## src/rtl/cpu_pkg.sv

```systemverilog
// Shared core definitions: call-stack FSM encoding and default PC/stack sizing,
// also consumed by reg_f so both sides agree on the frame-slot range.
package cpu_pkg;

  localparam int CS_PC_WIDTH = 6;
  localparam int CS_DEPTH    = 8;

  typedef enum logic [1:0] {
    CS_IDLE,
    CS_PUSH,
    CS_POP_ADDR,
    CS_POP_COMMIT
  } cs_state_t;

endpackage

```

## src/rtl/cs_ret_mem.sv

```systemverilog
// Return-address store: one synchronous write port, one registered read port.
// Contents are deliberately not reset; slot 0 exists but is never written.
module cs_ret_mem #(
  parameter int W     = 6,
  parameter int DEPTH = 8,
  parameter int AW    = 4
) (
  input  logic          clk,
  input  logic          we,
  input  logic [AW-1:0] waddr,
  input  logic [W-1:0]  wdata,
  input  logic [AW-1:0] raddr,
  output logic [W-1:0]  rdata
);

  logic [W-1:0] mem [0:DEPTH];
  logic [W-1:0] rdata_q;

  always_ff @(posedge clk) begin
    if (we) begin
      mem[waddr] <= wdata;
    end
    rdata_q <= mem[raddr];
  end

  assign rdata = rdata_q;

endmodule

```

## src/rtl/call_stack_ctrl.sv

```systemverilog
// Call/return controller: drives the register-file context stack, keeps the
// matching return addresses and issues one-cycle PC loads to fetch.
module call_stack_ctrl
  import cpu_pkg::*;
#(
  parameter int PC_WIDTH = CS_PC_WIDTH,
  parameter int DEPTH    = CS_DEPTH,
  localparam int DW      = $clog2(DEPTH + 1)
) (
  input  logic                clk,
  input  logic                rst,
  input  logic                cs_call,
  input  logic                cs_ret,
  input  logic [PC_WIDTH-1:0] cs_target,
  input  logic [PC_WIDTH-1:0] cs_ret_addr,
  input  logic                cs_err_clr,
  output logic                cs_ready,
  output logic                cs_pc_load,
  output logic [PC_WIDTH-1:0] cs_pc_value,
  output logic                rf_stack_push,
  output logic                rf_stack_pop,
  output logic [PC_WIDTH-1:0] rf_stack_pointer,
  output logic [DW-1:0]       cs_depth,
  output logic                cs_full,
  output logic                cs_empty,
  output logic                cs_overflow,
  output logic                cs_underflow
);

  // Handshake: a request is taken on a rising edge only while cs_ready=1;
  // requests seen while busy are dropped, so upstream must hold off until ready.

  cs_state_t           state_q, state_d;
  logic [DW-1:0]       sp_q, sp_d;
  logic [PC_WIDTH-1:0] target_q, target_d;
  logic [PC_WIDTH-1:0] ret_addr_q, ret_addr_d;
  logic                overflow_q, overflow_d;
  logic                underflow_q, underflow_d;

  logic                mem_we;
  logic [DW-1:0]       sp_inc;
  logic [PC_WIDTH-1:0] mem_rdata;
  logic                full, empty;

  assign full   = (sp_q == DW'(DEPTH));
  assign empty  = (sp_q == '0);
  assign sp_inc = sp_q + DW'(1);

  cs_ret_mem #(
    .W     (PC_WIDTH),
    .DEPTH (DEPTH),
    .AW    (DW)
  ) u_ret_mem (
    .clk   (clk),
    .we    (mem_we),
    .waddr (sp_inc),
    .wdata (ret_addr_q),
    .raddr (sp_q),
    .rdata (mem_rdata)
  );

  always_comb begin
    state_d          = state_q;
    sp_d             = sp_q;
    target_d         = target_q;
    ret_addr_d       = ret_addr_q;
    overflow_d       = overflow_q;
    underflow_d      = underflow_q;
    mem_we           = 1'b0;
    cs_ready         = 1'b0;
    cs_pc_load       = 1'b0;
    cs_pc_value      = '0;
    rf_stack_push    = 1'b0;
    rf_stack_pop     = 1'b0;
    rf_stack_pointer = PC_WIDTH'(sp_q);

    // Clear first so an error detected this cycle overrides it.
    if (cs_err_clr) begin
      overflow_d  = 1'b0;
      underflow_d = 1'b0;
    end

    case (state_q)
      CS_IDLE: begin
        cs_ready = 1'b1;
        if (cs_call) begin
          if (!full) begin
            target_d   = cs_target;
            ret_addr_d = cs_ret_addr;
            state_d    = CS_PUSH;
          end else begin
            overflow_d = 1'b1;
          end
        end else if (cs_ret) begin
          if (!empty) begin
            state_d = CS_POP_ADDR;
          end else begin
            underflow_d = 1'b1;
          end
        end
      end
      CS_PUSH: begin
        rf_stack_push    = 1'b1;
        rf_stack_pointer = PC_WIDTH'(sp_inc);
        cs_pc_load       = 1'b1;
        cs_pc_value      = target_q;
        mem_we           = 1'b1;
        sp_d             = sp_inc;
        state_d          = CS_IDLE;
      end
      CS_POP_ADDR: begin
        state_d = CS_POP_COMMIT;
      end
      CS_POP_COMMIT: begin
        rf_stack_pop = 1'b1;
        cs_pc_load   = 1'b1;
        cs_pc_value  = mem_rdata;
        sp_d         = sp_q - DW'(1);
        state_d      = CS_IDLE;
      end
      default: begin
        state_d = CS_IDLE;
      end
    endcase
  end

  always_ff @(posedge clk or posedge rst) begin
    if (rst) begin
      state_q     <= CS_IDLE;
      sp_q        <= '0;
      target_q    <= '0;
      ret_addr_q  <= '0;
      overflow_q  <= 1'b0;
      underflow_q <= 1'b0;
    end else begin
      state_q     <= state_d;
      sp_q        <= sp_d;
      target_q    <= target_d;
      ret_addr_q  <= ret_addr_d;
      overflow_q  <= overflow_d;
      underflow_q <= underflow_d;
    end
  end

  assign cs_depth     = sp_q;
  assign cs_full      = full;
  assign cs_empty     = empty;
  assign cs_overflow  = overflow_q;
  assign cs_underflow = underflow_q;

endmodule

```

## config.mk

```make
export PLATFORM = ihp-sg13g2
export DESIGN_NAME = call_stack_ctrl
export DESIGN_NICKNAME = d
export VERILOG_FILES = /design/src/rtl/cpu_pkg.sv /design/src/rtl/cs_ret_mem.sv /design/src/rtl/call_stack_ctrl.sv
export SDC_FILE = /design/constraint.sdc
export NUM_CORES = 1
export LEC_CHECK = 0
export ABC_AREA = 1
export BUFFER_PORTS_ARGS = -buffer_cell sg13g2_buf_2
export CORE_ASPECT_RATIO = 0.8
export CORE_UTILIZATION = 58
export DETAILED_ROUTE_END_ITERATION = 7
export MAX_ROUTING_LAYER = Metal4
export PLACE_DENSITY = 0.81
export SETUP_SLACK_MARGIN = 0.2
export SKIP_LAST_GASP = 1
export SLEW_MARGIN = 20
export SYNTH_ARGS = -nofsm -noshare
export SYNTH_HDL_FRONTEND = slang
export SYNTH_SLANG_ARGS = --single-unit
```

## constraint.sdc

```tcl
create_clock -name clk -period 1.45 [get_ports clk]
set_input_delay 0.145 -clock clk [delete_from_list [all_inputs] [get_ports clk]]
set_output_delay 0.145 -clock clk [all_outputs]
set_load 0.01 [all_outputs]
```

Yosys cells after proc, flatten, opt, wreduce, memory -nomap -nowiden. Memories as Yosys holds them, arrays and structs flattened. A register that Yosys moved wholly into a read port is not among the register bits. Index checks and enable logic that the tools add are counted. Widths: inputs -> output; s select.

Add/subtract/negate cells: 2. Eq/ne operators: 7. Multiplexer cells: 23. Bitwise logic cells: 1. Reductions and logical operators: 6.

Operator list (number): $mux 1 (15); $pmux 6 s2 (1); $ne 3x3->1 const B (3); $mux 2 (4); $pmux 4 s2 (1); $pmux 2 s3 (1); $reduce_and 3->1 (2); $add 4x1->4 const B (1); $eq 2x2->1 const B (2); $eq 4x4->1 const B (1); $logic_not 4->1 (1); $mux 4 (1); $sub 4x1->4 const B (1); $eq 2x1->1 const B (1); $logic_not 2->1 (1); $reduce_bool 2->1 (1); $reduce_or 2->1 (1); $not 1->1 (1).

Register bits: 20. Bits in writable memories: 54. Output and inout port bits: 24. Logic and storage cells: 46. Memories kept: 1.

Memory list: u_ret_mem.mem (depth 9, bits a word 6, read ports 1, clocked after memory_dff 1, write ports 1, line cs_ret_mem.sv:16) `logic [W-1:0] mem [0:DEPTH];`.

Longest topological paths before layout. Gate-level depths: netlist (run 1).

Word-level depth: 5. Mapped depth: 9. Gate-level depth less buffers: 7.

By module. A second synthesis (run 1) with hierarchy kept.

Cell total of the unflattened synthesis: 492. Area total of the unflattened synthesis: 7333.8 µm².

Modules (own cells, without submodules): cs_ret_mem (instances 1, cells each 352, area each 5334.3 µm²); call_stack_ctrl (instances 1, cells each 140, area each 1999.5 µm²).

Worst setup path after synthesis (run 1). No wires, ideal clock.

Path kind: reg2reg. Start point: register sp_q[0], in the netlist cs_depth[0]. End point: memory u_ret_mem.mem[1][0]. Library setup time: 0.119 ns. Arrival time: 0.986 ns. Data required time: 1.331 ns. Setup slack: 0.344 ns. Stages on the path, launching flop included: 8. Path buffers: 3. Clock period less this slack: 1.106 ns. Cells stage by stage: dfrbpq_1 buf_8 nand2_2 xnor2_1 buf_2 buf_8 nand4_1 nand2_1.

Word-level cells in the longest chain between the ends: 1.

RTL lines: start: declaration (line call_stack_ctrl.sv:34) `logic [DW-1:0] sp_q, sp_d;`; start signal: assignment (line call_stack_ctrl.sv:137) `sp_q <= sp_d;`; $add 4x1->4 (line call_stack_ctrl.sv:47) `assign sp_inc = sp_q + DW'(1);`; end: declaration (line cs_ret_mem.sv:16).

No other way between the ends.

Final worst setup path (run 1).
Start point: register state_q[0]. End point: register sp_q[2], in the netlist cs_depth[2].

Word-level cells in the longest chain between the ends: 2.

RTL lines: start: declaration (line call_stack_ctrl.sv:33) `cs_state_t state_q, state_d;`; start signal: assignment (line call_stack_ctrl.sv:136) `state_q <= state_d;`; $eq 2x2->1 / $eq 2x1->1 (equally long branches) (line call_stack_ctrl.sv:83) `case (state_q)`; $pmux 4 s2 / $reduce_bool 2->1 (equally long branches).

Parallel ways exist; a longest one is shown, timed or not. A chain may end at the register's enable or synchronous reset.

==> results of run 1 <==
[repair_timing]
item,4_1_cts,5_1_grt
pin swaps,5,12
hold buffers,12,1
setup buffers,20,28
resized for setup,15,31
hold endpoints to repair,12,1
setup endpoints to repair,60,57
[tightest hold or removal path: cells and delay by family]
family                 cells  cell delay, ns
AOI/OAI and AO/OA          1            0.05
and+or+nand+nor            1            0.04
buffers and inverters      1            0.05
[through the flow]
stage | instances | util (%) | hold WS, ns
floorplan | 536 | - | 0.2260
global placement | 584 | 65.21 | 0.2750
detailed placement | 584 | 65.21 | 0.2787
CTS | 633 | 71.46 | 0.0004935
global route | 662 | 74.57 | 0.01482
finish | 662 | 74.57 | 0.02079
[power by group through the flow]
stage / Combinational, mW / Sequential, mW / Clock (mW)
CTS: 2.84 / 4.74 / 1.39
detailed placement: 2.65 / 4.78 / 0
floorplan: 1.98 / 4.60 / 0
global route: 3.68 / 4.82 / 1.48
global placement: 2.57 / 4.75 / 0
finish: 3.34 / 4.76 / 1.38
[routing by layer]
layer	part of all wire (%)	GRT usage, %	routed length (um)
Metal2	51	25.97	8332
Metal3	39	14.15	6424
Metal4	10	0.7202	1731
Metal5	0	-	0
[cell type report]
class                   instances  area, um^2
inverters                      39       239.5
clock buffers                  17       391.9
multi-input cells             329        2838
fillers                       515        3119
repair buffers                135        1297
tie cells                      62       450.0
flip-flops and latches         80        3930
[flip-flops by register name (all words and copies together), names as in the netlist]
signal,flops
ret_addr_q,6
u_ret_mem.rdata,6
cs_overflow,1
state_q,2
cs_depth,4
cs_underflow,1
u_ret_mem.mem,54
target_q,6
[placed cells by master, fill, tap and decap left out, types with 6 or more instances in the layout]
master	instances
a21oi_1	12
buf_1	56
buf_2	58
buf_8	20
dfrbpq_1	74
dfrbpq_2	6
dlygate4sd3_1	13
inv_1	34
nand2_1	126
nand2_2	9
nand2b_1	16
nand3_1	37
nand4_1	18
nor2_1	22
nor2_2	11
nor2b_1	10
o21ai_1	55
tiehi	60
[cell usage after synthesis (all sizes together)]
| cell | count |
|---|---|
| nand2 | 135 |
| dfrbpq | 80 |
| o21ai | 55 |
| inv | 39 |
| nand3 | 37 |
| nor2 | 33 |
| buf | 26 |
| nand4 | 18 |
| nand2b | 16 |
| a21oi | 13 |
| nor2b | 10 |
| nor3 | 6 |
| xnor2 | 5 |
| tiehi | 1 |
| tielo | 1 |
| xor2 | 1 |
[final timing paths]
kind	end	slack [ns]	depth (start not counted)
worst min register to register	u_ret_mem.mem[1][4]	0.29	2
max in group asynchronous	target_q[3]	1.03	3
worst min-delay path	ret_addr_q[0]	0.02	3
worst max register to register	cs_depth[2]	0.09	15
worst max-delay path	cs_depth[2]	0.09	15
min in group asynchronous	cs_depth[0]	0.15	2
[cells by family (layout without fill, tap and decap cells)]
family / Yosys count / count (layout) / share of synthesized area (%)
and+or+nand+nor: 255 / 255 / 28.77
DFF: 80 / 80 / 53.89
AOI/OAI and AO/OA: 68 / 68 / 8.483
buffers and inverters: 65 / 191 / 7.460
xor gates and xnor gates: 6 / 6 / 1.198
other: 2 / 62 / 0.1996
==> results.toml, run 1 <==
[power_and_ir_drop]
pwr_density_cell_mw_per_mm2 = 1036
clockPowerShare_pct = 14.6
vdd_drop_max_mv = 22.17
pwr-share-comb_pct = 35.2
power_mw = 9.478
internal-power_mw = 6.494
p_sw_mw = 2.983
p_seq_share_pct = 50.2
p_leak_nw = 261.4
swShare_pct = 31.48

[hold_path]
worst_hold_path_type = "in2reg"
hp-start = "cs_ret_addr[0]"

[placement]
hpwlAfterDp_um = 10800
routabilityCongestion = 0.5852
preCtsSetupSlack_ns = 0.07210
portBuffers = 38
post_dp_cell_area_mm2 = 0.007998

[die]
core-area_mm2 = 0.01227
die_x_um = 160.2
die_area_mm2 = 0.02165
io_pins = 41
core.rowCount = 26
num_tap_cells = 0
initial_core_util_pct = 59.29
die_h_um = 135.2

[flow_run]
maxCapViolCount = 0

[drt]
drt-total-wl_um = 16490
routedWlPerCell_um = 24.91
first_iter_violations = 413
vias = 3971
antenna_left = 0
dr.pass1.iters = 5
drc = 0
drt-vias-per-instance = 5.998

[final_layout]
area_growth_pct = 25.77
post-route-cell-area_mm2 = 0.009146
drive_above_1_share_pct = 17.67
fin_nets = 681
diodes = 0

[grt]
first_global_vias = 3642
grt_max_degree = 17
grt_usage_pct = 13.67
grt_pass1_wl_um = 23590
grt-ovfl-total = 0
grt_antenna_before_repair = 0

[critical_path]
reg2reg_from = "state_q[0]"
cp_slowest_cell = "dfrbpq_2"
end_kind = "flop"
critPathTopFamily = "buffers and inverters"
path_cells = "inv_4, nor2_2, buf_1, buf_1, buf_1, buf_1, buf_1, buf_1, buf_1, buf_1, buf_1, buf_2, nor3_2, a21oi_2, o21ai_1"
startpoint = "state_q[0]"
cpMostUsedCell = "buf_1"
cp-start-kind = "flop"
crit_type = "reg2reg"
crit_arrival_ns = 1.57
critPathBufInv = 11
worst-path-max-fanout = 5
slowest_delay_ns = 0.20
crit_required_ns = 1.66

[synth]
netlist.area_leader.share_pct = 53.89
syn_inst = 476
yosys-top-cells-area = "dfrbpq_1 54%, nand2_1 13%, o21ai_1 6.9%"
yosys.area.top_type = "dfrbpq_1"
ys_ff_latch = 80
synth_warnings = 1
seq_area_frac_synth_pct = 53.89
yosysUniqueCellTypes = 24
syn_area_mm2 = 0.007272
syn_avg_cell_area_um2 = 15.28

[cts]
cts_tree = "built"
cts_inserted_buffers = 17
clk_path_buf_depth = 2
cts_num_sinks = 80
htree_levels = 4
clock_latency_ns = 0.34
clock-root-buffer = "buf_4"
clk_pin_slew_ns = 0.03

[sta]
tns_ns = 0
fin_crit_sh_pct = 93.45
final_hold_viol_count = 0
fin_crit_ns = 1.355
slew_headroom_pct = 89.22
setup_violations = 0
rsz0062_at_grt = "true"
setup_slack_ns = 0.09497
fmax_mhz = 738.0
slew_viol_final = 0
worstMarginPinSlew_ns = 0.2702
drv_fanout = 1
clock_skew_ns = 0.003875

[run_status]
violations = "max-fanout violations"
status = "complete, but fails checks"
Note: power is estimated with default switching activity, not from simulation.
==> run 2: changes to the inputs <==
- CORE_UTILIZATION: 58 -> 53
- PLACE_DENSITY: 0.81 -> 0.78
- clock period: 1.45 -> 1.17 ns (I/O delays scaled with it)
==> run 2 against run 1 <==
- the flow finishes with violations (max-fanout violations, negative setup slack)
- first-iteration DRC count is 6.5% higher
- combinational power up 66%
- critical path depth down 2
- global-route usage grew 1.2 points
- die area is 7.1% higher
- register-to-register slack worse by 0.32 ns
- clock skew increased by 0.0078 ns
- via count up 9.3%
- core utilization rose by 2.2 points
- wire length grew 22%
- count of clock-buffer cells in the layout is 15 higher
- critical endpoint is now target_q[0]
- highest routed layer unchanged
==> results.toml, run 2 (synthesis results as in run 1) <==
[critical_path]
reg2reg_from = "cs_depth[0]"
crit_arrival_ns = 1.59
worst-path-max-fanout = 5
startpoint = "cs_depth[0]"
crit_required_ns = 1.36
reg2reg_depth = 13
r2r-end = "target_q[0]"
cp-start-kind = "flop"
crit_type = "reg2reg"
end_kind = "flop"
rrSetupSlack_ns = -0.23
critical_path.endpoint = "target_q[0]"

[grt]
grt_usage_pct = 14.89
first_global_vias = 4068
grt_antenna_before_repair = 0
grt-ovfl-total = 0
grt_max_degree = 17
grt_pass1_wl_um = 27960

[placement]
hpwlAfterDp_um = 11240
dp.cells = 597
post_dp_cell_area_mm2 = 0.008161
preCtsSetupSlack_ns = 0.01053
routabilityCongestion = 0.5862
portBuffers = 38

[final_layout]
layout_commonest_cell = "nand2_1"
drive_above_1_share_pct = 28.01
final_cell_mix = "94 x nand2_1, 75 x dfrbpq_1, 64 x buf_1, 62 x buf_2, 60 x tiehi"
final_core_util_pct = 76.80
fin_nets = 711
area_growth_pct = 40.72
regArea_mm2 = 0.003928
stdcell_count = 707
fill_cells = 494
multi_input_area_mm2 = 0.003008
regMostFlops = "u_ret_mem.mem"
largest_register_ffs = 54
diodes = 0
post-route-cell-area_mm2 = 0.01023

[sta]
rsz0062_at_grt = "true"
clock_skew_ns = 0.01164
slew_headroom_pct = 87.07
fmax_mhz = 715.6
fin_crit_ns = 1.397
fin_crit_sh_pct = 119.4
tns_ns = -6.841
slew_viol_final = 0
setup_violations = 62
setup_slack_ns = -0.2273
worstMarginPinSlew_ns = 0.3243
drv_fanout = 1
holdWs_ns = 0.03454
final_hold_viol_count = 0

[drt]
first_iter_violations = 440
drt-total-wl_um = 20110
vias = 4339
drc = 0
antenna_left = 0
drt-vias-per-instance = 6.137
dr.pass1.iters = 7
routedWlPerCell_um = 28.44

[cts]
clk_path_buf_depth = 2
clock-root-buffer = "buf_4"
cts_inserted_buffers = 17
clk_pin_slew_ns = 0.04
cts_num_sinks = 80
clock_latency_ns = 0.34
htree_levels = 4
cts_tree = "built"

[run_status]
status = "complete, but fails checks"
violations = "max-fanout violations, negative setup slack"

[power_and_ir_drop]
vdd_drop_max_mv = 12.91
pwr_density_cell_mw_per_mm2 = 1321
p_leak_nw = 291.9
power_mw = 13.52

[die]
num_tap_cells = 0
die_x_um = 166.0
io_pins = 41
die_area_mm2 = 0.02320
initial_core_util_pct = 54.58
die_h_um = 139.8
core-area_mm2 = 0.01333
core.rowCount = 27

[flow_run]
maxCapViolCount = 0

[hold_path]
worst_hold_path_type = "in2reg"
run 2: cell types whose count changed in the layout (fill, tap and decap cells not counted), moves of 4 or more:
cell / change
nand2_1: -32
nand2_2: +32
buf_8: +20
buf_1: +8
buf_4: +7
nor2_1: -7
nor2_2: +7
buf_16: +5
buf_2: +4
run 2: worst min-delay path by stage:
stage	slack, ns	cells past startpoint	endpoint	start
6_report	0.03	3	state_q[0]	cs_call
5_1_grt	0.01	3	state_q[0]	cs_call
4_1_cts	0.004	3	state_q[0]	cs_call
3_5_place_dp	0.27	2	cs_underflow	cs_err_clr
3_3_place_gp	0.27	2	cs_overflow	cs_err_clr
2_1_floorplan	0.20	1	cs_overflow	cs_err_clr
run 2: layer usage:
metal   up-vias  global-route usage (%)  share of wire, %  wire length (um)
Metal1     1987                       -                 -                 -
Metal2     2004                   26.99                48              9630
Metal5        -                       -                 0                 0
Metal4        0                   1.821                13              2546
Metal3      348                   15.61                39              7928
run 2: layout make-up:
class | count | area share (%)
clock buffer | 32 | 4.894
inverter | 39 | 2.411
multi-input combinational | 329 | 29.40
sequential | 80 | 38.39
tie | 62 | 4.397
timing repair buffer | 165 | 20.51
run 2: report_power, final:
part	internal, mW	switching, mW	total (mW)
clock network	1.18	0.810	1.99
registers	5.38	0.596	5.98
logic	2.54	3.02	5.56
total	9.09	4.43	13.5
run 2: what timing repair did:
action                                  in CTS  in global routing
pin swaps                                   23                 19
setup buffers                               41                 23
gates resized for setup                     89                 60
endpoints found under the setup margin      87                 97
hold buffers                                14                  0
hold endpoints to repair                    14                  0
run 2: critical path, stage by stage (launching register included):
cell      delay, ns
dfrbpq_2       0.20
buf_2          0.09
buf_8          0.08
inv_8          0.03
nand3_1        0.13
buf_1          0.11
nor2_2         0.06
buf_2          0.10
inv_2          0.04
nand2_2        0.10
buf_2          0.12
buf_8          0.08
nand2_2        0.04
o21ai_1        0.07
==> run 3: changes to the inputs <==
- BUFFER_PORTS_ARGS: -buffer_cell sg13g2_buf_2 -> -buffer_cell sg13g2_buf_1
==> run 3 against run 2 <==
- the flow still finishes with violations (max-fanout violations, negative setup slack)
- core utilization rose by 3.0 points
- register-to-register slack hardly changed
- sequential share of layout area decreased by 1.4 points
- wire length is 6.1% higher
- combinational power increased by 11%
- non-clock buffer count grew 14
- first-iteration DRC count up 23%
- sequential power hardly changed
- total power grew 4.8%
- critical path depth shrank 4
- die area is the same
- clock skew shrank 0.0023 ns
==> results.toml, run 3 (synthesis results as in run 1) <==
[run_status]
status = "complete, but fails checks"
violations = "max-fanout violations, negative setup slack"

[drt]
drt-total-wl_um = 21330
antenna_left = 0
metal4WireLength_um = 3405
drt-vias-per-instance = 6.175
drc = 0
vias = 4452
wl_metal3_um = 7855
routedWlPerCell_um = 29.58
first_iter_violations = 542
drt-metal2-wl_um = 10070
dr.pass1.iters = 5
top_layer = "Metal4"

[sta]
slew_headroom_pct = 89.17
clock_skew_ns = 0.009327
rsz0062_at_grt = "true"
final_hold_viol_count = 0
holdWs_ns = 0.08123
slew_viol_final = 0
setup_slack_ns = -0.2193
drv_fanout = 1
fin_crit_sh_pct = 118.7
fmax_mhz = 719.8
setup_violations = 69
fin_crit_ns = 1.389
tns_ns = -7.304
worstMarginPinSlew_ns = 0.2714

[hold_path]
worst_hold_path_type = "in2reg"

[final_layout]
final_cell_mix = "80 x buf_1, 75 x dfrbpq_1, 73 x nand2_1, 62 x nand2_2, 60 x tiehi"
largest_register_ffs = 54
final_core_util_pct = 79.77
fill_cells = 456
layout_commonest_cell = "buf_1"
post-route-cell-area_mm2 = 0.01063
fin_nets = 725
regMostFlops = "u_ret_mem.mem"
diodes = 0
area_growth_pct = 46.16
drive_above_1_share_pct = 29.68

[die]
core-area_mm2 = 0.01333
die_x_um = 166.0
die_area_mm2 = 0.02320
num_tap_cells = 0
die_h_um = 139.8
core.rowCount = 27
initial_core_util_pct = 54.58
io_pins = 41

[placement]
routabilityCongestion = 0.5716
post_dp_cell_area_mm2 = 0.008109
portBuffers = 38
hpwlAfterDp_um = 11410

[critical_path]
crit_type = "reg2reg"
crit_required_ns = 1.36
end_kind = "flop"
crit_arrival_ns = 1.58
cp-start-kind = "flop"
worst-path-max-fanout = 8

[grt]
grt_max_degree = 17
grt_antenna_before_repair = 0
grt-ovfl-total = 0
grt_pass1_wl_um = 29170
grt_usage_pct = 16.00
first_global_vias = 4038

[cts]
clock_latency_ns = 0.34
cts_inserted_buffers = 17
clock-root-buffer = "buf_4"
clk_pin_slew_ns = 0.03
clk_path_buf_depth = 2
cts_tree = "built"
cts_num_sinks = 80
htree_levels = 4

[power_and_ir_drop]
p_leak_nw = 278.8
vdd_drop_max_mv = 11.70
pwr_density_cell_mw_per_mm2 = 1333

[flow_run]
maxCapViolCount = 0
==> run 3: through the flow <==
stage / power (mW) / instances / setup slack, ns
5_1_grt: 14.75 / 721 / -0.2476
4_1_cts: 12.75 / 705 / -0.05965
3_3_place_gp: 9.189 / 599 / 0.007716
6_report: 14.17 / 721 / -0.2193
3_5_place_dp: 9.337 / 599 / -0.01335
2_1_floorplan: 8.230 / 536 / 0.1151
==> run 3: critical path, stage by stage, from the launching register on <==
cell and delay [ns]:
dfrbpq_2 0.23, nand2_2 0.10, buf_2 0.13, nor3_2 0.16, buf_2 0.13, buf_1 0.09
buf_2 0.08, nand2_2 0.09, buf_8 0.11, o21ai_1 0.12
==> run 3: routing by layer <==
layer | vias to the layer above | global-route usage [%]
Metal3 | 410 | 15.30
Metal1 | 2016 | -
Metal5 | - | -
Metal4 | 0 | 1.941
Metal2 | 2026 | 31.01
==> run 3: worst paths after layout <==
kind	start	end	slack [ns]	cells after the start
max	cs_depth[1]	u_ret_mem.mem[0][1]	-0.22	9
min	cs_call	cs_underflow	0.08	4
max reg2reg	cs_depth[1]	u_ret_mem.mem[0][1]	-0.22	9
min reg2reg	u_ret_mem.mem[5][0]	u_ret_mem.mem[5][0]	0.29	2
max in group asynchronous	rst	cs_depth[1]	0.69	3
min in group asynchronous	rst	state_q[0]	0.14	2
==> run 3: cell type report <==
class | instances | area, um^2 | share of cell area [%]
Clock buffer | 32 | 500.8 | 4.711
Inverter | 39 | 259.5 | 2.441
Multi-Input combinational cell | 329 | 3072 | 28.90
Sequential cell | 80 | 3928 | 36.96
Tie cell | 62 | 450.0 | 4.234
Timing Repair Buffer | 179 | 2419 | 22.76
==> run 3: repair_timing <==
item                                   CTS  global route
pin swaps                               39            26
resized for setup                      132            85
hold buffers                            14             1
endpoints found under the hold margin   14             1
setup endpoints to repair               85            96
setup buffers                           60            15
==> run 3: report_power, final <==
group / internal, mW / switching [mW]
logic: 2.97 / 3.21
registers: 5.38 / 0.633
clock network: 1.18 / 0.796
total: 9.53 / 4.64
